$ cat src/rtl/freq_meter_pkg.sv
// Shared types and constants for the frequency/period meter.
package freq_meter_pkg;

    localparam int SYS_CLK_HZ = 27_000_000;

    typedef enum logic [1:0] {
        IDLE = 2'd0,
        ARM  = 2'd1,
        MEAS = 2'd2,
        DONE = 2'd3
    } state_t;

endpackage

$ cat src/rtl/sync_edge_det.sv
// Multi-stage synchronizer with single-cycle rise/fall pulses on the synchronized level.
module sync_edge_det #(
    parameter int STAGES = 2
) (
    input  logic clk,
    input  logic rst_n,
    input  logic d,
    output logic q,
    output logic rise,
    output logic fall
);

    logic [STAGES-1:0] sync_q;
    logic [STAGES-1:0] sync_d;
    logic              prev_q;
    logic              prev_d;

    always_comb begin
        sync_d = {sync_q[STAGES-2:0], d};
        prev_d = sync_q[STAGES-1];
    end

    always_ff @(posedge clk or negedge rst_n) begin
        if (!rst_n) begin
            sync_q <= '0;
            prev_q <= 1'b0;
        end else begin
            sync_q <= sync_d;
            prev_q <= prev_d;
        end
    end

    assign q    = sync_q[STAGES-1];
    assign rise = q & ~prev_q;
    assign fall = ~q & prev_q;

endmodule

$ cat src/rtl/freq_meter.sv
// Measures period and high time of a slow asynchronous input in clk cycles.
// state | meaning
// IDLE  | waiting for start
// ARM   | waiting for the first rising edge
// MEAS  | counting until the next rising edge
// DONE  | result presented, waiting for res_ready
module freq_meter
    import freq_meter_pkg::*;
#(
    parameter int CNT_W       = 24,
    parameter int SYNC_STAGES = 2,
    parameter int TIMEOUT_CYC = SYS_CLK_HZ
) (
    input  logic             clk,
    input  logic             rst_n,
    input  logic             sig_in,
    input  logic             start,
    output logic [CNT_W-1:0] period_cyc,
    output logic [CNT_W-1:0] high_cyc,
    output logic             res_valid,
    input  logic             res_ready,
    output logic             timeout,
    output logic             busy
);

    localparam int               TMR_W    = $clog2(TIMEOUT_CYC + 1);
    localparam logic [TMR_W-1:0] TMR_LOAD = TMR_W'(TIMEOUT_CYC - 1);
    localparam logic [CNT_W-1:0] CNT_MAX  = '1;

    logic sig_s, rise, fall;

    sync_edge_det #(.STAGES(SYNC_STAGES)) u_sync (
        .clk  (clk),
        .rst_n(rst_n),
        .d    (sig_in),
        .q    (sig_s),
        .rise (rise),
        .fall (fall)
    );

    state_t            state_q, state_d;
    logic [CNT_W-1:0]  period_q, period_d;
    logic [CNT_W-1:0]  high_q, high_d;
    logic [TMR_W-1:0]  tmr_q, tmr_d;
    logic [CNT_W-1:0]  per_res_q, per_res_d;
    logic [CNT_W-1:0]  high_res_q, high_res_d;
    logic              tout_q, tout_d;

    // Timer is a down-counter: loaded with TIMEOUT_CYC-1, expires at zero.
    always_comb begin
        state_d    = state_q;
        period_d   = period_q;
        high_d     = high_q;
        tmr_d      = tmr_q;
        per_res_d  = per_res_q;
        high_res_d = high_res_q;
        tout_d     = tout_q;
        case (state_q)
            IDLE: begin
                if (start) begin
                    state_d  = ARM;
                    period_d = '0;
                    high_d   = '0;
                    tmr_d    = TMR_LOAD;
                end
            end
            ARM: begin
                if (rise) begin
                    state_d  = MEAS;
                    period_d = CNT_W'(1);
                    high_d   = CNT_W'(1);
                    tmr_d    = TMR_LOAD;
                end else if (tmr_q == '0) begin
                    state_d    = DONE;
                    tout_d     = 1'b1;
                    per_res_d  = '0;
                    high_res_d = '0;
                end else begin
                    tmr_d = tmr_q - 1'b1;
                end
            end
            MEAS: begin
                period_d = (period_q == CNT_MAX) ? period_q : period_q + 1'b1;
                if (sig_s && high_q != CNT_MAX) begin
                    high_d = high_q + 1'b1;
                end
                // A rise wins over a simultaneous timer expiry.
                if (rise) begin
                    state_d = DONE;
                    if (period_q == CNT_MAX) begin
                        tout_d     = 1'b1;
                        per_res_d  = '0;
                        high_res_d = '0;
                    end else begin
                        tout_d     = 1'b0;
                        per_res_d  = period_q;
                        high_res_d = high_q;
                    end
                end else if (tmr_q == '0) begin
                    state_d    = DONE;
                    tout_d     = 1'b1;
                    per_res_d  = '0;
                    high_res_d = '0;
                end else if (fall) begin
                    tmr_d = TMR_LOAD;
                end else begin
                    tmr_d = tmr_q - 1'b1;
                end
            end
            DONE: begin
                if (res_ready) begin
                    state_d    = IDLE;
                    tout_d     = 1'b0;
                    per_res_d  = '0;
                    high_res_d = '0;
                end
            end
            default: state_d = IDLE;
        endcase
    end

    always_ff @(posedge clk or negedge rst_n) begin
        if (!rst_n) begin
            state_q    <= IDLE;
            period_q   <= '0;
            high_q     <= '0;
            tmr_q      <= '0;
            per_res_q  <= '0;
            high_res_q <= '0;
            tout_q     <= 1'b0;
        end else begin
            state_q    <= state_d;
            period_q   <= period_d;
            high_q     <= high_d;
            tmr_q      <= tmr_d;
            per_res_q  <= per_res_d;
            high_res_q <= high_res_d;
            tout_q     <= tout_d;
        end
    end

    assign period_cyc = per_res_q;
    assign high_cyc   = high_res_q;
    assign timeout    = tout_q;
    assign res_valid  = (state_q == DONE);
    assign busy       = (state_q != IDLE);

endmodule
$ cat config.mk
export PLATFORM = asap7
export DESIGN_NAME = freq_meter
export DESIGN_NICKNAME = d
export VERILOG_FILES = /design/src/rtl/freq_meter_pkg.sv /design/src/rtl/sync_edge_det.sv /design/src/rtl/freq_meter.sv
export SDC_FILE = /design/constraint.sdc
export NUM_CORES = 1
export LEC_CHECK = 0
export BUFFER_PORTS_ARGS = -buffer_cell BUFx2_ASAP7_75t_R
export CAP_MARGIN = 30
export CORE_MARGIN = 2
export CORE_UTILIZATION = 30
export CORNER = BC
export CTS_BUF_LIST = BUFx2_ASAP7_75t_R BUFx4_ASAP7_75t_R BUFx8_ASAP7_75t_R
export DETAILED_ROUTE_END_ITERATION = 6
export GPL_TIMING_DRIVEN = 0
export SYNTH_ARGS = -nofsm -noshare
export SYNTH_HDL_FRONTEND = slang
export SYNTH_SLANG_ARGS = --single-unit
$ cat constraint.sdc
# times in ps, capacitances in fF
create_clock -name clk -period 290 [get_ports clk]
set_clock_uncertainty 15 [all_clocks]
set_input_delay 58 -clock clk [delete_from_list [all_inputs] [get_ports clk]]
set_output_delay 58 -clock clk [all_outputs]
set_load 1 [all_outputs]
$ cat asap7_excerpts/config.mk
# Excerpt of asap7/config.mk
# The design's config.mk overrides what is set with ?=.
export DONT_USE_CELLS          = *x1p*_ASAP7* *xp*_ASAP7*
export DONT_USE_CELLS          += SDF* ICG*
export MIN_ROUTING_LAYER       ?= M2
export MIN_CLK_ROUTING_LAYER   ?= M4
export MAX_ROUTING_LAYER       ?= M7
$ cat asap7_excerpts/tech.lef
# Excerpt of asap7/lef/asap7_tech_1x_201209.lef
LAYER M1
  TYPE ROUTING ;
  DIRECTION VERTICAL ;
  PITCH 0.036 ;
  WIDTH 0.018 ;
END M1
LAYER M2
  TYPE ROUTING ;
  DIRECTION HORIZONTAL ;
  WIDTH 0.018 ;
  PITCH 0.045 0.036 ;
END M2
LAYER M3
  TYPE ROUTING ;
  DIRECTION VERTICAL ;
  PITCH 0.036 ;
  WIDTH 0.018 ;
END M3
LAYER M4
  TYPE ROUTING ;
  DIRECTION HORIZONTAL ;
  PITCH 0.048 ;
  WIDTH 0.024 ;
END M4
LAYER M5
  TYPE ROUTING ;
  DIRECTION VERTICAL ;
  PITCH 0.048 ;
  WIDTH 0.024 ;
END M5
LAYER M6
  TYPE ROUTING ;
  DIRECTION HORIZONTAL ;
  PITCH 0.064 ;
  WIDTH 0.032 ;
END M6
LAYER M7
  TYPE ROUTING ;
  DIRECTION VERTICAL ;
  PITCH 0.064 ;
  WIDTH 0.032 ;
  TYPE ROUTING ;
  DIRECTION VERTICAL ;
END M7
# Excerpt of asap7/lef/asap7sc7p5t_28_R_1x_220121a.lef
SITE asap7sc7p5t
  CLASS CORE ;
  SIZE 0.054 BY 0.270 ;
END asap7sc7p5t
$ cat asap7_excerpts/setRC.tcl
# Excerpt of asap7/setRC.tcl
# kohm/um and fF/um, for estimates until the routed wires are extracted.
set_layer_rc -layer M2 -resistance 4.62311E-02 -capacitance 1.84542E-01
set_layer_rc -layer M3 -resistance 3.63251E-02 -capacitance 1.53955E-01
set_layer_rc -layer M4 -resistance 2.03083E-02 -capacitance 1.89434E-01
set_layer_rc -layer M5 -resistance 1.93005E-02 -capacitance 1.71593E-01
set_layer_rc -layer M6 -resistance 1.18619E-02 -capacitance 1.76146E-01
set_layer_rc -layer M7 -resistance 1.25311E-02 -capacitance 1.47030E-01
set_wire_rc -signal -resistance 3.23151E-02 -capacitance 1.73323E-01
set_wire_rc -clock -resistance 5.13971E-02 -capacitance 1.44549E-01
$ cat asap7_excerpts/cells.lib
/* Parts of the Liberty data used for synthesis and timing (excerpt, values as in the source).
   Cells: for some kinds of gate, the type with the most instances after synthesis (run 1). It also
   covers part of the worst setup path after synthesis (run 1). Delay tables are given for some arcs
   of that path, cut to the rows and columns near its slews and loads. Where several tables fit an
   arc's edges, the slowest sets its delay; tables that set no delay on this path are left out. The
   other tables are samples, cut to their first index points. All files have the units and
   conditions of the first. Everything else is left out. */
/* asap7/lib/NLDM/asap7sc7p5t_AO_RVT_FF_nldm_211120.lib.gz */
library (asap7sc7p5t_AO_RVT_FF_nldm_211120) {
  delay_model : table_lookup;
  capacitive_load_unit (1,ff);
  leakage_power_unit : "1pW";
  time_unit : "1ps";
  voltage_unit : "1V";
  nom_temperature : 0;
  nom_voltage : 0.77;
  operating_conditions (PVT_0P77V_0C) {
    process : 1;
    temperature : 0;
    voltage : 0.77;
  }
  lu_table_template (delay_template_7x7_x1) {
    variable_1 : input_net_transition;
    variable_2 : total_output_net_capacitance;
  }
  cell (AOI21x1_ASAP7_75t_R) {
    area : 0.11664;
    pin (Y) {
      direction : output;
      function : "(!A1 * !B) + (!A2 * !B)";
      max_capacitance : 23.04;
      timing () {
        related_pin : "B";
        timing_sense : negative_unate;
        timing_type : combinational;
        when : "(A1 * !A2)";
        cell_rise (delay_template_7x7_x1) {
          index_1 ("10, 20");
          index_2 ("0.36, 0.72");
          values ( \
            "8.05003, 9.04459", \
            "10.1169, 11.4443" \
          );
        }
      }
    }
    pin (A1) {
      direction : input;
      capacitance : 1.23979;
      rise_capacitance : 1.22328;
      fall_capacitance : 1.23979;
    }
    pin (A2) {
      direction : input;
      capacitance : 1.08977;
      rise_capacitance : 1.08884;
      fall_capacitance : 1.08977;
    }
    pin (B) {
      direction : input;
      capacitance : 1.24162;
      rise_capacitance : 1.24162;
      fall_capacitance : 1.23913;
    }
  }
}
/* asap7/lib/NLDM/asap7sc7p5t_INVBUF_RVT_FF_nldm_220122.lib.gz */
library (asap7sc7p5t_INVBUF_RVT_FF_nldm_211120) {
  lu_table_template (delay_template_7x7_x1) {
    variable_1 : input_net_transition;
    variable_2 : total_output_net_capacitance;
  }
  cell (BUFx6f_ASAP7_75t_R) {
    area : 0.1458;
    pin (Y) {
      direction : output;
      function : "A";
      max_capacitance : 184.32;
      timing () {
        related_pin : "A";
        timing_sense : positive_unate;
        timing_type : combinational;
        cell_fall (delay_template_7x7_x1) {
          index_1 ("10, 20");
          index_2 ("2.88, 5.76, 11.52, 23.04");
          values ( \
            "13.3651, 14.9841, 17.745, 22.5971", \
            "16.4406, 18.0847, 20.795, 25.6444" \
          );
        }
      }
    }
    pin (A) {
      direction : input;
      capacitance : 1.33316;
      rise_capacitance : 1.33316;
      fall_capacitance : 1.32962;
    }
  }
  cell (INVx1_ASAP7_75t_R) {
    area : 0.04374;
    leakage_power () {
      value : 32.6162;
    }
    pin (Y) {
      direction : output;
      function : "!A";
      max_capacitance : 46.08;
    }
    pin (A) {
      direction : input;
      capacitance : 0.683716;
      rise_capacitance : 0.683678;
      fall_capacitance : 0.683716;
    }
  }
}
/* asap7/lib/NLDM/asap7sc7p5t_OA_RVT_FF_nldm_211120.lib.gz */
library (asap7sc7p5t_OA_RVT_FF_nldm_211120) {
  lu_table_template (delay_template_7x7_x1) {
    variable_1 : input_net_transition;
    variable_2 : total_output_net_capacitance;
  }
  power_lut_template (power_template_7x7_x1) {
    variable_1 : input_transition_time;
    variable_2 : total_output_net_capacitance;
  }
  cell (OA211x2_ASAP7_75t_R) {
    area : 0.11664;
    pin (Y) {
      direction : output;
      function : "(A1 * B * C) + (A2 * B * C)";
      max_capacitance : 92.16;
      timing () {
        related_pin : "C";
        timing_sense : positive_unate;
        timing_type : combinational;
        when : "(A1 * A2 * B)";
        cell_fall (delay_template_7x7_x1) {
          index_1 ("5, 10, 20, 40");
          index_2 ("1.44, 2.88");
          values ( \
            "27.1437, 30.0481", \
            "28.6706, 31.5883", \
            "31.9513, 34.8739", \
            "39.046, 41.9706" \
          );
        }
      }
    }
    pin (A1) {
      direction : input;
      capacitance : 0.541166;
      rise_capacitance : 0.536639;
      fall_capacitance : 0.541166;
    }
    pin (A2) {
      direction : input;
      capacitance : 0.570419;
      rise_capacitance : 0.570067;
      fall_capacitance : 0.570419;
    }
    pin (B) {
      direction : input;
      capacitance : 0.437017;
      rise_capacitance : 0.437017;
      fall_capacitance : 0.430291;
    }
    pin (C) {
      direction : input;
      capacitance : 0.447261;
      rise_capacitance : 0.447261;
      fall_capacitance : 0.439142;
    }
  }
  cell (OAI22x1_ASAP7_75t_R) {
    area : 0.1458;
    leakage_power () {
      value : 120.078;
    }
    pin (Y) {
      direction : output;
      function : "(!A1 * !A2) + (!B1 * !B2)";
      max_capacitance : 46.08;
      internal_power () {
        related_pin : "B2";
        when : "(!A1 * A2 * !B1)";
        rise_power (power_template_7x7_x1) {
          index_1 ("5, 10, 20");
          index_2 ("0.72, 1.44, 2.88");
          values ( \
            "0.504092, 0.50543, 0.508642", \
            "0.495454, 0.495867, 0.501509", \
            "0.493895, 0.494897, 0.492654" \
          );
        }
      }
    }
    pin (A1) {
      direction : input;
      capacitance : 1.19764;
      rise_capacitance : 1.18129;
      fall_capacitance : 1.19764;
    }
    pin (A2) {
      direction : input;
      capacitance : 1.33519;
      rise_capacitance : 1.33519;
      fall_capacitance : 1.33423;
    }
    pin (B1) {
      direction : input;
      capacitance : 1.10439;
      rise_capacitance : 1.10301;
      fall_capacitance : 1.10439;
    }
    pin (B2) {
      direction : input;
      capacitance : 1.24926;
      rise_capacitance : 1.24926;
      fall_capacitance : 1.23281;
    }
  }
}
/* asap7/lib/NLDM/asap7sc7p5t_SIMPLE_RVT_FF_nldm_211120.lib.gz */
library (asap7sc7p5t_SIMPLE_RVT_FF_nldm_250407) {
  lu_table_template (delay_template_7x7) {
    variable_1 : input_net_transition;
    variable_2 : total_output_net_capacitance;
  }
  cell (OR4x2_ASAP7_75t_R) {
    area : 0.11664;
    pin (Y) {
      direction : output;
      function : "(A) + (B) + (C) + (D)";
      max_capacitance : 92.16;
      timing () {
        related_pin : "B";
        timing_sense : positive_unate;
        timing_type : combinational;
        cell_fall (delay_template_7x7) {
          index_1 ("5, 10");
          index_2 ("2.88, 5.76");
          values ( \
            "33.1507, 38.3997", \
            "34.1029, 39.3493" \
          );
        }
      }
    }
    pin (A) {
      direction : input;
      capacitance : 0.656953;
      rise_capacitance : 0.656953;
      fall_capacitance : 0.655805;
    }
    pin (B) {
      direction : input;
      capacitance : 0.61397;
      rise_capacitance : 0.602273;
      fall_capacitance : 0.61397;
    }
    pin (C) {
      direction : input;
      capacitance : 0.611683;
      rise_capacitance : 0.599487;
      fall_capacitance : 0.611683;
    }
    pin (D) {
      direction : input;
      capacitance : 0.629715;
      rise_capacitance : 0.616013;
      fall_capacitance : 0.629715;
    }
  }
}
/* asap7/lib/NLDM/asap7sc7p5t_SEQ_RVT_FF_nldm_220123.lib */
library (asap7sc7p5t_SEQ_RVT_FF_nldm_220123) {
  lu_table_template (delay_template_7x7) {
    variable_1 : input_net_transition;
    variable_2 : total_output_net_capacitance;
  }
  power_lut_template (passive_power_template_7x1) {
    variable_1 : input_transition_time;
  }
  cell (DFFASRHQNx1_ASAP7_75t_R) {
    area : 0.37908;
    leakage_power () {
      value : 190.671;
    }
    pin (QN) {
      direction : output;
      function : "IQN";
      max_capacitance : 46.08;
      timing () {
        related_pin : "CLK";
        timing_sense : non_unate;
        timing_type : rising_edge;
        cell_fall (delay_template_7x7) {
          index_1 ("5, 10");
          index_2 ("2.88, 5.76");
          values ( \
            "46.7566, 56.3899", \
            "48.2945, 57.9249" \
          );
        }
      }
    }
    pin (CLK) {
      direction : input;
      capacitance : 0.503152;
      rise_capacitance : 0.503152;
      fall_capacitance : 0.502958;
      internal_power () {
        when : "(!D * !RESETN * !SETN * !QN)";
        rise_power (passive_power_template_7x1) {
          index_1 ("5, 10, 20");
          values ( \
            "0.3345, 0.32966, 0.324972" \
          );
        }
      }
    }
    pin (D) {
      direction : input;
      capacitance : 0.623429;
      rise_capacitance : 0.623429;
      fall_capacitance : 0.620511;
    }
    pin (RESETN) {
      direction : input;
      capacitance : 0.802909;
      rise_capacitance : 0.802909;
      fall_capacitance : 0.800303;
    }
    pin (SETN) {
      direction : input;
      capacitance : 1.16446;
      rise_capacitance : 1.16211;
      fall_capacitance : 1.16446;
    }
    ff (IQN,IQNN) {
      clear : "!SETN";
      clocked_on : "CLK";
      next_state : "!D";
      preset : "!RESETN";
    }
  }
}
==> After elaboration in Yosys (flattened, before gate mapping) <==
Index checks and enable logic that the tools add are counted.
{ "totals": {"ff_bits": 127, "in_bits": 5, "output_inout_bits": 51} }
{ "op_classes": {"addsub": 3, "eq_ne": 14, "mux": 36, "bitwise": 4, "n_reduce_logical": 11} }
{ "ops": {"columns": ["cell", "count"], "rows": [
  ["2-to-1 mux 24 bit", 13],
  ["one-hot mux 24 bit (3 select lines)", 4],
  ["2-to-1 mux 25 bit", 6],
  ["one-hot mux 25 bit (3 select lines)", 1],
  ["adder 24 x 1 -> 24 bit, second input constant", 2],
  ["zero test 25 bit", 1],
  ["subtractor 25 x 1 -> 25 bit, second input constant", 1],
  ["== test 24 bit, second input constant", 1],
  ["!= test 24 bit, second input constant", 1],
  ["!= test 2 bit, second input constant", 7],
  ["2-to-1 mux 2 bit", 5],
  ["one-hot mux 2 bit (4 select lines)", 1],
  ["AND reduction 4 bit", 2],
  ["nonzero test 3 bit", 2],
  ["2-to-1 mux 1 bit", 5],
  ["AND reduction 5 bit", 1],
  ["== test 2 bit, second input constant", 2],
  ["!= test 3 bit, second input constant", 1],
  ["one-hot mux 1 bit (3 select lines)", 1],
  ["AND reduction 3 bit", 1],
  ["bitwise AND 1 bit", 2],
  ["== test 2 x 1 -> 1 bit, second input constant", 1],
  ["zero test 2 bit", 1],
  ["!= test 2 x 1 -> 1 bit, second input constant", 1],
  ["4 further kinds", 5]
]} }

==> Logic depth before layout (Yosys ltp) <==
Gate-level depths: netlist (run 1).
{ "depth": {"ltp_word": 6, "ltp_mapped": 9, "depth_no_buf": 6} }

==> Hierarchy <==
Synthesis (run 1) repeated with hierarchy kept, for this count alone.
{ "hier_totals": {"cells_unflattened": 637, "hier_area_um2": 96.884} }
{ "modules_own_cells": {"columns": ["mod", "instances", "cells_each", "area_per_inst_um2", "seq_area_each_um2"], "rows": [
  ["freq_meter", 1, 629, 95.339, 47.006],
  ["sync_edge_det", 1, 8, 1.545, 1.137]
]} }

==> Worst setup path after synthesis (run 1) <==
No wires, ideal clock.
{ "synth_timing": {"path_kind": "reg2reg", "from": "reg high_q[1]", "to": "reg high_q[0]", "setup_ps": 15.0, "t_arrival_ps": 242.8, "t_required_ps": 260.0, "path_slack_ps": 17.2, "stages_incl_launch_ff": 9, "n_path_buf": 2, "period_less_slack_ps": 272.8, "path_cell_list": "DFFASRHQNx1 OR3x2 OR4x1 BUFx6f OR4x2 AO21x1 BUFx6f OA211x2 AOI21x1"} }
{ "synth_via": {"elab_chain_len": 4} }
{ "synth_rtl": {"columns": ["element", "line", "source"], "rows": [
  ["start: declaration", "freq_meter.sv:43", "logic [CNT_W-1:0] high_q, high_d;"],
  ["start signal: assignment", "freq_meter.sv:134", "high_q <= high_d;"],
  ["!= test 24 bit", "freq_meter.sv:84", "if (sig_s && high_q != CNT_MAX) begin"],
  ["logical AND 1 bit", "freq_meter.sv:84", null],
  ["!= test 2 bit (no line)", null, null],
  ["AND reduction 4 bit (no line)", null, null]
]} }
Every way passes these cells.
A chain may end at the register's enable or synchronous reset.

==> Worst setup path after layout (run 1) <==
{ "layout_timing": {"from": "reg high_q[3]", "to": "reg high_q[0]"} }
Same word-level chain as after synthesis.

==> The excerpt's cells in the synthesized netlist (run 1) <==
{ "synth_cell_usage": {"columns": ["lib_cell", "count", "total_area_um2"], "rows": [
  ["DFFASRHQNx1", 127, 48.143],
  ["INVx1", 77, 3.368],
  ["OAI22x1", 48, 6.998],
  ["AOI21x1", 16, 1.866],
  ["BUFx6f", 8, 1.166],
  ["OA211x2", 7, 0.816],
  ["OR4x2", 1, 0.117],
  ["other types (28)", 331, 32.543],
  ["total", 615, 95.018]
]} }

==> Slew, load and delay along the worst setup path after synthesis (run 1) <==
No wires, ideal clock.
{ "synth_launch": {"path_kind": "reg2reg", "launch_clk_at_ps": 0.0} }
{ "synth_path_arcs": {"columns": ["lib_cell", "pins", "edges", "input_transition_ps", "fanout", "load_fF", "cell_delay_ps", "out_arrival_ps"], "rows": [
  ["DFFASRHQNx1", "CLK to QN", "rise to fall", 0.0, 5, 4.95, 52.1, 52.1],
  ["OR3x2", "B to Y", "fall to fall", 36.6, 6, 4.03, 35.5, 87.7],
  ["OR4x1", "B to Y", "fall to fall", 17.2, 1, 1.33, 28.7, 116.3],
  ["BUFx6f", "A to Y", "fall to fall", 13.1, 8, 5.94, 16.0, 132.4],
  ["OR4x2", "B to Y", "fall to fall", 8.6, 4, 3.45, 34.9, 167.2],
  ["AO21x1", "A1 to Y", "fall to fall", 17.4, 1, 1.33, 19.7, 187.0],
  ["BUFx6f", "A to Y", "fall to fall", 10.3, 10, 11.15, 17.7, 204.6],
  ["OA211x2", "C to Y", "fall to fall", 12.9, 1, 1.24, 29.2, 233.9],
  ["AOI21x1", "B to Y", "fall to rise", 10.8, 1, 0.62, 9.0, 242.8]
]} }
{ "synth_path_end": {"t_arrival_ps": 242.8, "t_required_ps": 260.0, "path_slack_ps": 17.2} }

==> results_dict.tcl, run 1 <==
set metrics [dict create \
    slew_headroom_pct 65.4 \
    placed_cell_area_um2 109 \
    max_clock_freq_mhz 3500 \
    finalPower_mw 1.80 \
    ys_seq_area_share_pct 50.7 \
    place.gp.congestion 0.536 \
    drtPass1Iterations 4 \
    antennaDiodeCount 0 \
    clock_latency_ps 59 \
    wl_m4_um 141 \
    min_path_type "primary input to async pin" \
    syn_to_final_growth_pct 19.6 \
    drt_iter0_markers 124 \
    synthCells 615 \
    nNetsFinal 833 \
    hpwl_mm 1.38 \
    grt_max_degree 53 \
    crit_path_end_kind "register" \
    tightest_slew_ps 111 \
    grt_pass1_vias 5823 \
    htreeDepth 4 \
    fin_setup_tns_ps 0 \
    numCtsBuffers 17 \
    initial_core_util_pct 30.6 \
    drive_gt1_share_pct 26.0 \
    holdWs_ps 3.92 \
    grt.overflow.total 0 \
    drc 0 \
    multiInputGateArea_um2 40.0 \
    final_hold_viol_count 0 \
    grt_use_total_pct 4.89 \
    wl_m3_um 902 \
    min_period_ps 285 \
    cts_sinks 127 \
    post-place-ws_ps 0.880 \
    io_buffer_count 55 \
    cts_tree "done" \
    path_clk_slew_ps 12 \
    power_density_mw_per_mm2 15800 \
    rr_endpoint "high_q[0]" \
    antenna_left 0 \
    setup-violations-final 0 \
    status "complete, no violations" \
    coreArea_um2 311 \
    vdd_ir_drop_max_mv 4.87 \
    final_max_slew_viol_count 0 \
    ys_types 35 \
    wl_m2_um 804 \
    avgSynthCellArea_um2 0.155 \
    route.vias.total 6374 \
    fp.dieArea_um2 475 \
    grt_pass1_wl_mm 3.03 \
    ys_warn_count 1 \
    ios 56 \
    root_buffer "BUFx4" \
    cap_violations 0 \
    timing.final.ws_setup_ps 4.61 \
    regArea_um2 48.1 \
    worstRegToRegCells 8 \
    clock_path_buffers 2 \
    r2r_slack_ps 5 \
    die_h_um 21.8 \
    critPathLaunch "high_q[3]" \
    vias_per_cell 6.58 \
    required_ps 318 \
    num-fill-cells 1558 \
    row_count 65 \
    crit_type "register to register" \
    finalWirelength_mm 1.88 \
    crit_path_start_kind "register" \
    period_share_pct 98.4 \
    crit_fanout 10 \
    arrival_ps 313 \
    p_leak_nw 53.4 \
    final_area_um2 114 \
    syn-cell-area_um2 95.0 \
    wl_per_cell_um 1.94 \
    synth-seq-cells 127 \
    reg2reg_from "high_q[3]" \
    fp.dieW_um 21.8 \
    rsz0062_at_grt "no" \
]
==> synth_stat cells <==
library cell	n	share of area, %
DFFASRHQNx1	127	51
NAND3x1	1	0.17
BUFx6f	8	1.2
BUFx4f	4	0.49
INVx2	2	0.12
OR2x4	4	0.49
NOR2x1	13	1.2
OR3x2	4	0.43
BUFx2	19	1.5
AO21x1	45	4.1
OAI22x1	48	7.4
OR4x1	17	1.8
XNOR2x2	8	1.4
OA211x2	7	0.86
OAI21x1	38	4.7
AOI22x1	2	0.31
BUFx3	4	0.37
NAND2x1	36	3.3
OR2x2	13	1.2
INVx1	77	3.5
OR3x4	1	0.14
AND2x2	16	1.5
AOI21x1	16	2.0
AND5x1	7	0.86
XOR2x2	4	0.68
OA21x2	24	2.6
AND3x1	26	2.4
AO32x1	1	0.12
OR4x2	1	0.12
OR3x1	22	2.0
AND4x1	6	0.64
AO211x2	1	0.25
NOR3x1	1	0.17
OR5x1	11	1.4
TIEHIx1	1	0.046
==> registers in the layout, indices dropped and copies added, names as in the netlist <==
signal and flops:
high_cyc 24, high_q 24, period_cyc 24, period_q 24, state_q 2, timeout 1
tmr_q 25, u_sync.prev_q 1, u_sync.sync_q 2
==> metrics by stage <==
stage | utilization [%] | cells
6_report | 36.6 | 968
5_1_grt | 36.6 | 968
4_1_cts | 36.4 | 962
3_5_place_dp | 35.1 | 928
3_3_place_gp | 34.8 | 926
2_1_floorplan | - | 741
==> repair_timing <==
| action | in CTS | in global routing |
|---|---|---|
| hold buffers | 3 | 0 |
| resized for setup | 0 | 3 |
| setup buffers | 2 | 6 |
| endpoints found under the setup margin | 19 | 33 |
| hold endpoints to repair | 35 | 0 |
| pin swaps | 0 | 0 |
==> worst max-delay path: stages (launching register included) <==
cell and delay [ps]:
DFFASRHQNx1 58, OR3x2 34, OR4x1 30, BUFx6f 17
OR4x2 36, AO21x1 20, BUFx6f 18, OA211x2 31
AOI21x1 9
==> final cells by class <==
class / count / share of cell area (%)
inverter: 79 / 3.07
timing repair buffer: 68 / 4.91
tie: 127 / 4.89
sequential: 127 / 42.3
tap: 130 / 3.33
clock buffer: 21 / 2.81
clock inverter: 8 / 0.475
multi-input combinational: 373 / 35.2
buffer: 35 / 2.99
==> layout by cell type (no fill, tap or decap), types with 3 or more instances in the layout <==
master	synthesis	layout
AND4x1	6	5
INVx2	2	7
OA21x2	24	24
BUFx4f	4	3
OA211x2	7	7
BUFx6f	8	9
NAND2x1	36	36
XOR2x2	4	4
XNOR2x2	8	8
OR3x2	4	4
AND2x2	16	16
OR2x4	4	4
DFFASRHQNx1	127	127
OAI21x1	38	38
BUFx8	0	16
AND3x1	26	26
AOI21x1	16	16
OR2x2	13	13
BUFx2	19	80
INVx1	77	77
AND5x1	7	7
TIEHIx1	1	127
NOR2x1	13	13
OAI22x1	48	48
OR3x1	22	22
OR4x1	17	17
AO21x1	45	45
OR5x1	11	11
BUFx3	4	13
==> power breakdown <==
part           switching [mW]  total (mW)  internal, mW
sequential             0.0509       0.564         0.513
combinational           0.419       0.700         0.281
clock                   0.247       0.534         0.287
total                   0.717        1.80          1.08
==> logic make-up (layout without fill, tap and decap cells) <==
group / after synthesis / in the layout / share of synthesized area (%)
DFF: 127 / 127 / 50.7
AOI/OAI and AO/OA: 182 / 182 / 22.2
and+or+nand+nor: 179 / 179 / 17.8
other: 1 / 127 / 0.0460
buffers and inverters: 114 / 211 / 7.21
xor gates and xnor gates: 12 / 12 / 2.03
==> per-layer routing <==
layer  track usage (%)  vias to the layer above  share of wire, %
M2                11.3                     3663                43
M3                9.32                      234                48
M5                1.19                        0               1.8
M7                   0                        -                 0
M1                   -                     2436                 -
M6                   0                        0                 0
M4                2.05                       41               7.5
==> how the worst max path moves through the flow <==
stage / to / depth (start not counted)
after global placement: period_cyc[11] / 8
after global routing: high_q[0] / 8
final: high_q[0] / 8
after detailed placement: period_cyc[14] / 8
after floorplan: high_q[0] / 8
after CTS: period_cyc[7] / 8
No activity file was read; power rests on OpenSTA's default activity.
==> inputs of run 2 (changes only) <==
Settings changed: MAX_ROUTING_LAYER set to M5.
==> run 2 against run 1 <==
  * Routed wire length is 0.21% lower
  * Sequential power hardly changed
  * Power hardly changed
  * Clock power hardly changed
  * Design area hardly changed
  * Critical path type unchanged
  * Largest cell class unchanged
  * Largest power group unchanged
  * Highest routed layer unchanged
==> results_dict.tcl, run 2 (synthesis gave the netlist of run 1 again) <==
set metrics [dict create \
    row_count 65 \
    setup-violations-final 0 \
    die_h_um 21.8 \
    antennaDiodeCount 0 \
    cap_violations 0 \
    numCtsBuffers 17 \
    grt_use_total_pct 6.36 \
    cts_tree "done" \
    fp.dieW_um 21.8 \
    syn_to_final_growth_pct 19.5 \
    placed_cell_area_um2 109 \
    grt_max_degree 53 \
    min_path_type "primary input to async pin" \
    coreArea_um2 311 \
    initial_core_util_pct 30.6 \
    largest_reg_flops 25 \
    slew_headroom_pct 64.7 \
    final_hold_viol_count 0 \
    min_period_ps 286 \
    finalNonFillerCells 967 \
    vias_per_cell 6.63 \
    htreeDepth 4 \
    finalPower_mw 1.80 \
    hpwl_mm 1.38 \
    final_max_slew_viol_count 0 \
    grt_pass1_wl_mm 3.03 \
    root_buffer "BUFx4" \
    antenna_left 0 \
    io_buffer_count 55 \
    final_area_um2 114 \
    crit_path_end_kind "register" \
    finalWirelength_mm 1.88 \
    crit_path_start_kind "register" \
    grt.overflow.total 0 \
    drtPass1Iterations 4 \
    fp.dieArea_um2 475 \
    period_share_pct 98.6 \
    clock_latency_ps 59 \
    regMostFlops "tmr_q" \
    rsz0062_at_grt "no" \
    drt_iter0_markers 115 \
    wl_per_cell_um 1.94 \
    arrival_ps 313 \
    drive_gt1_share_pct 25.9 \
    crit_type "register to register" \
    p_leak_nw 53.3 \
    grt_pass1_vias 5822 \
    max_clock_freq_mhz 3500 \
    path_clk_slew_ps 12 \
    drc 0 \
    ios 56 \
    fin_setup_tns_ps 0 \
    tightest_slew_ps 113 \
    postLayoutCoreUtil_pct 36.5 \
    final_cell_mix "DFFASRHQNx1 (127), TIEHIx1 (127), BUFx2 (80), INVx1 (77), OAI22x1 (48)" \
    status "complete, no violations" \
    route.vias.total 6415 \
    place_inst 928 \
    place.gp.congestion 0.592 \
    crit_fanout 10 \
    nNetsFinal 832 \
    required_ps 317 \
    vdd_ir_drop_max_mv 4.87 \
    cts_sinks 127 \
    clock_path_buffers 2 \
    power_density_mw_per_mm2 15800 \
]
[run 2: cell count changes in the layout (fill, tap and decap cells not counted)]
cell   delta
BUFx3     -1
[run 2: repair_timing]
action,in CTS,in global routing
hold buffers,3,0
endpoints found under the setup margin,19,31
resized for setup,0,3
hold endpoints to repair,35,0
setup buffers,3,4
[run 2: layout make-up]
class	instances	area (µm²)
repair buffers	67	5.50
well taps	130	3.79
inverters	79	3.48
multi-input cells	373	40.0
tie cells	127	5.55
fillers	1559	197
flip-flops and latches	127	48.1
clock buffers	21	3.19
clock inverters	8	0.539
plain buffers	35	3.40
[run 2: routing by layer]
layer / part of all wire, % / wire length [µm] / GRT usage [%] / up-vias
M7: 0 / 0 / - / -
M6: 0 / 0 / - / 0
M5: 2.1 / 39 / 1.28 / 0
M4: 7.3 / 137 / 2.07 / 42
M3: 48 / 896 / 9.29 / 252
M2: 43 / 804 / 11.3 / 3687
M1: - / - / - / 2434
[run 2: path summary, 6_finish.rpt]
kind                                   from               end  slack, ps  cells past startpoint
max in group asynchronous             rst_n         tmr_q[13]        184                      3
min in group clk                     sig_in  u_sync.sync_q[0]          6                      3
min                                   rst_n     period_cyc[4]          4                      2
min reg2reg                u_sync.sync_q[0]  u_sync.sync_q[1]         16                      1
max reg2reg                       high_q[3]         high_q[0]          4                      8
max                               high_q[3]         high_q[0]          4                      8
[run 2: metrics by stage]
| step | setup slack (ps) | hold slack, ps |
|---|---|---|
| 2_1_floorplan | 17.2 | 15.8 |
| 3_3_place_gp | 0.506 | 16.1 |
| 3_5_place_dp | 0.812 | 16.4 |
| 4_1_cts | 4.29 | 3.44 |
| 5_1_grt | 0.107 | 2.33 |
| 6_report | 4.14 | 4.01 |
[run 2: where the power goes]
group          leakage, nW  switching (mW)  internal [mW]  total [mW]
combinational         36.9           0.420          0.281       0.701
sequential            13.4          0.0511          0.513       0.564
clock                 3.03           0.248          0.287       0.534
[run 2: critical path, cell delays in order (launching register included)]
cell and delay [ps]:
DFFASRHQNx1 58, OR3x2 34, OR4x1 30, BUFx6f 17, OR4x2 36, AO21x1 20
BUFx6f 18, OA211x2 31, AOI21x1 9
==> inputs of run 3 (changes only) <==
Settings changed: CORE_ASPECT_RATIO set to 1.5, CORE_MARGIN 2 to 1.
==> run 3 against run 2 <==
  * The flow now finishes with violations (hold timing)
  * Combinational power is 0.9% higher
  * Sequential power barely moved
  * Design area increased by 1.9%
  * Final cell count rose by 4.2%
  * Fmax increased by 0.95%
  * Die area is 17% lower
  * Register-to-register slack better by 3 ps
  * Clock power up 8.8%
  * Utilization rose by 0.50 points
  * Power is 3.1% higher
  * Global-route usage up 1.5 points
  * Critical path type unchanged
  * Largest power group unchanged
==> results_dict.tcl, run 3 (synthesis gave the netlist of run 1 again) <==
set metrics [dict create \
    drtPass1Iterations 4 \
    place.gp.congestion 0.604 \
    min_path_type "primary input to async pin" \
    setup-violations-final 0 \
    final_cell_mix "DFFASRHQNx1 (127), TIEHIx1 (127), INVx1 (77), BUFx2 (77), OAI22x1 (48)" \
    drt_iter0_markers 130 \
    syn_to_final_growth_pct 21.9 \
    numCtsBuffers 17 \
    slew_headroom_pct 55.1 \
    cts_tree "done" \
    htreeDepth 4 \
    hpwl_mm 1.39 \
    crit_path_end_kind "register" \
    io_buffer_count 55 \
    num-fill-cells 1568 \
    wl_per_cell_um 1.87 \
    root_buffer "BUFx8" \
    clock_path_buffers 2 \
    fin_setup_tns_ps 0 \
    grt_use_total_pct 7.88 \
    p_leak_nw 55.3 \
    antennaDiodeCount 0 \
    crit_fanout 10 \
    fp.dieW_um 16.5 \
    grt_max_degree 52 \
    period_share_pct 97.7 \
    grt_pass1_wl_mm 3.05 \
    crit_chain "BUFx2, OR4x1, OR4x1, BUFx6f, OR4x2, AO21x1, BUFx6f, OA211x2, AOI21x1" \
    clock_latency_ps 50 \
    tightest_slew_ps 144 \
    ios 56 \
    regMostFlops "tmr_q" \
    nNetsFinal 842 \
    route.vias.total 6419 \
    cp_top_family "simple AND/OR/NAND/NOR gates" \
    grt_pass1_vias 5935 \
    status "finished, violations left" \
    final_max_slew_viol_count 0 \
    required_ps 308 \
    die_h_um 23.8 \
    grt.overflow.total 0 \
    crit_path_start_kind "register" \
    antenna_left 0 \
    final_hold_viol_count 1 \
    cts_sinks 127 \
    vias_per_cell 6.37 \
    cap_violations 0 \
    drc 0 \
    violations "hold timing" \
    crit_type "register to register" \
    path_clk_slew_ps 12 \
    finalWirelength_mm 1.88 \
    fp.dieArea_um2 393 \
    slowest_stage "DFFASRHQNx1" \
    power_density_mw_per_mm2 16000 \
    arrival_ps 301 \
    initial_core_util_pct 30.4 \
    coreArea_um2 313 \
    row_count 80 \
    max_clock_freq_mhz 3530 \
    largest_reg_flops 25 \
    crit_path_max_incr_delay_ps 38 \
    rsz0062_at_grt "no" \
    holdWs_ps -0.666 \
    critical_path_buf_inv_count 3 \
    drive_gt1_share_pct 26.8 \
    vdd_ir_drop_max_mv 4.92 \
    min_period_ps 283 \
]
[run 3: cell types whose count changed in the layout (fill, tap and decap cells not counted), moves of 2 or more]
cell,delta
BUFx2,-3
BUFx3,+12
BUFx8,+4
INVx3,+2
INVx4,-2
[run 3: report_power, final]
part	internal (mW)	switching [mW]	leakage, nW
Sequential	0.514	0.0530	13.4
Combinational	0.287	0.420	38.5
Clock	0.332	0.249	3.45
[run 3: path summary, 6_finish.rpt]
| path | startpoint | cells past startpoint | slack (ps) | end |
|---|---|---|---|---|
| max | high_q[8] | 9 | 7 | high_q[0] |
| min | rst_n | 1 | -0.7 | period_cyc[9] |
| max reg2reg | high_q[8] | 9 | 7 | high_q[0] |
| min reg2reg | u_sync.sync_q[0] | 1 | 14 | u_sync.sync_q[1] |
| max in group asynchronous | rst_n | 2 | 178 | high_q[11] |
| min in group clk | sig_in | 2 | 5 | u_sync.sync_q[0] |
[run 3: cell type report]
type | instances | area, µm² | share of cell area, %
plain buffers | 35 | 3.40 | 2.93
clock buffers | 23 | 3.72 | 3.21
clock inverters | 7 | 0.452 | 0.390
inverters | 79 | 3.48 | 3.01
multi-input cells | 373 | 40.0 | 34.5
flip-flops and latches | 127 | 48.1 | 41.6
well taps | 160 | 4.67 | 4.03
tie cells | 127 | 5.55 | 4.80
repair buffers | 77 | 6.40 | 5.53
[run 3: metrics by stage]
| step | utilization, % | power [mW] | worst slack, ps | instances | instance area (µm²) |
|---|---|---|---|---|---|
| 2_1_floorplan | - | 1.13 | 17.2 | 741 | 101 |
| 6_report | 37.0 | 1.85 | 6.81 | 1008 | 116 |
| 5_1_grt | 37.0 | 1.93 | 0.162 | 1008 | 116 |
| 3_3_place_gp | 34.9 | 1.26 | 2.86 | 956 | 109 |
| 4_1_cts | 36.5 | 1.85 | 0.589 | 990 | 114 |
| 3_5_place_dp | 35.1 | 1.27 | 2.35 | 958 | 110 |
[run 3: layer usage]
layer	up-vias	routed length, µm	global-route usage [%]
M1	2455	-	-
M2	3726	743	12.8
M3	197	1010	12.9
M4	41	78	1.76
M5	0	51	1.98
M6	0	0	-
M7	-	0	-
[run 3: repair_timing]
action,in CTS,in global routing
setup buffers,1,18
hold endpoints to repair,1,0
gates resized for setup,0,2
hold buffers,1,0
setup endpoints to repair,3,33
pin swaps,0,2
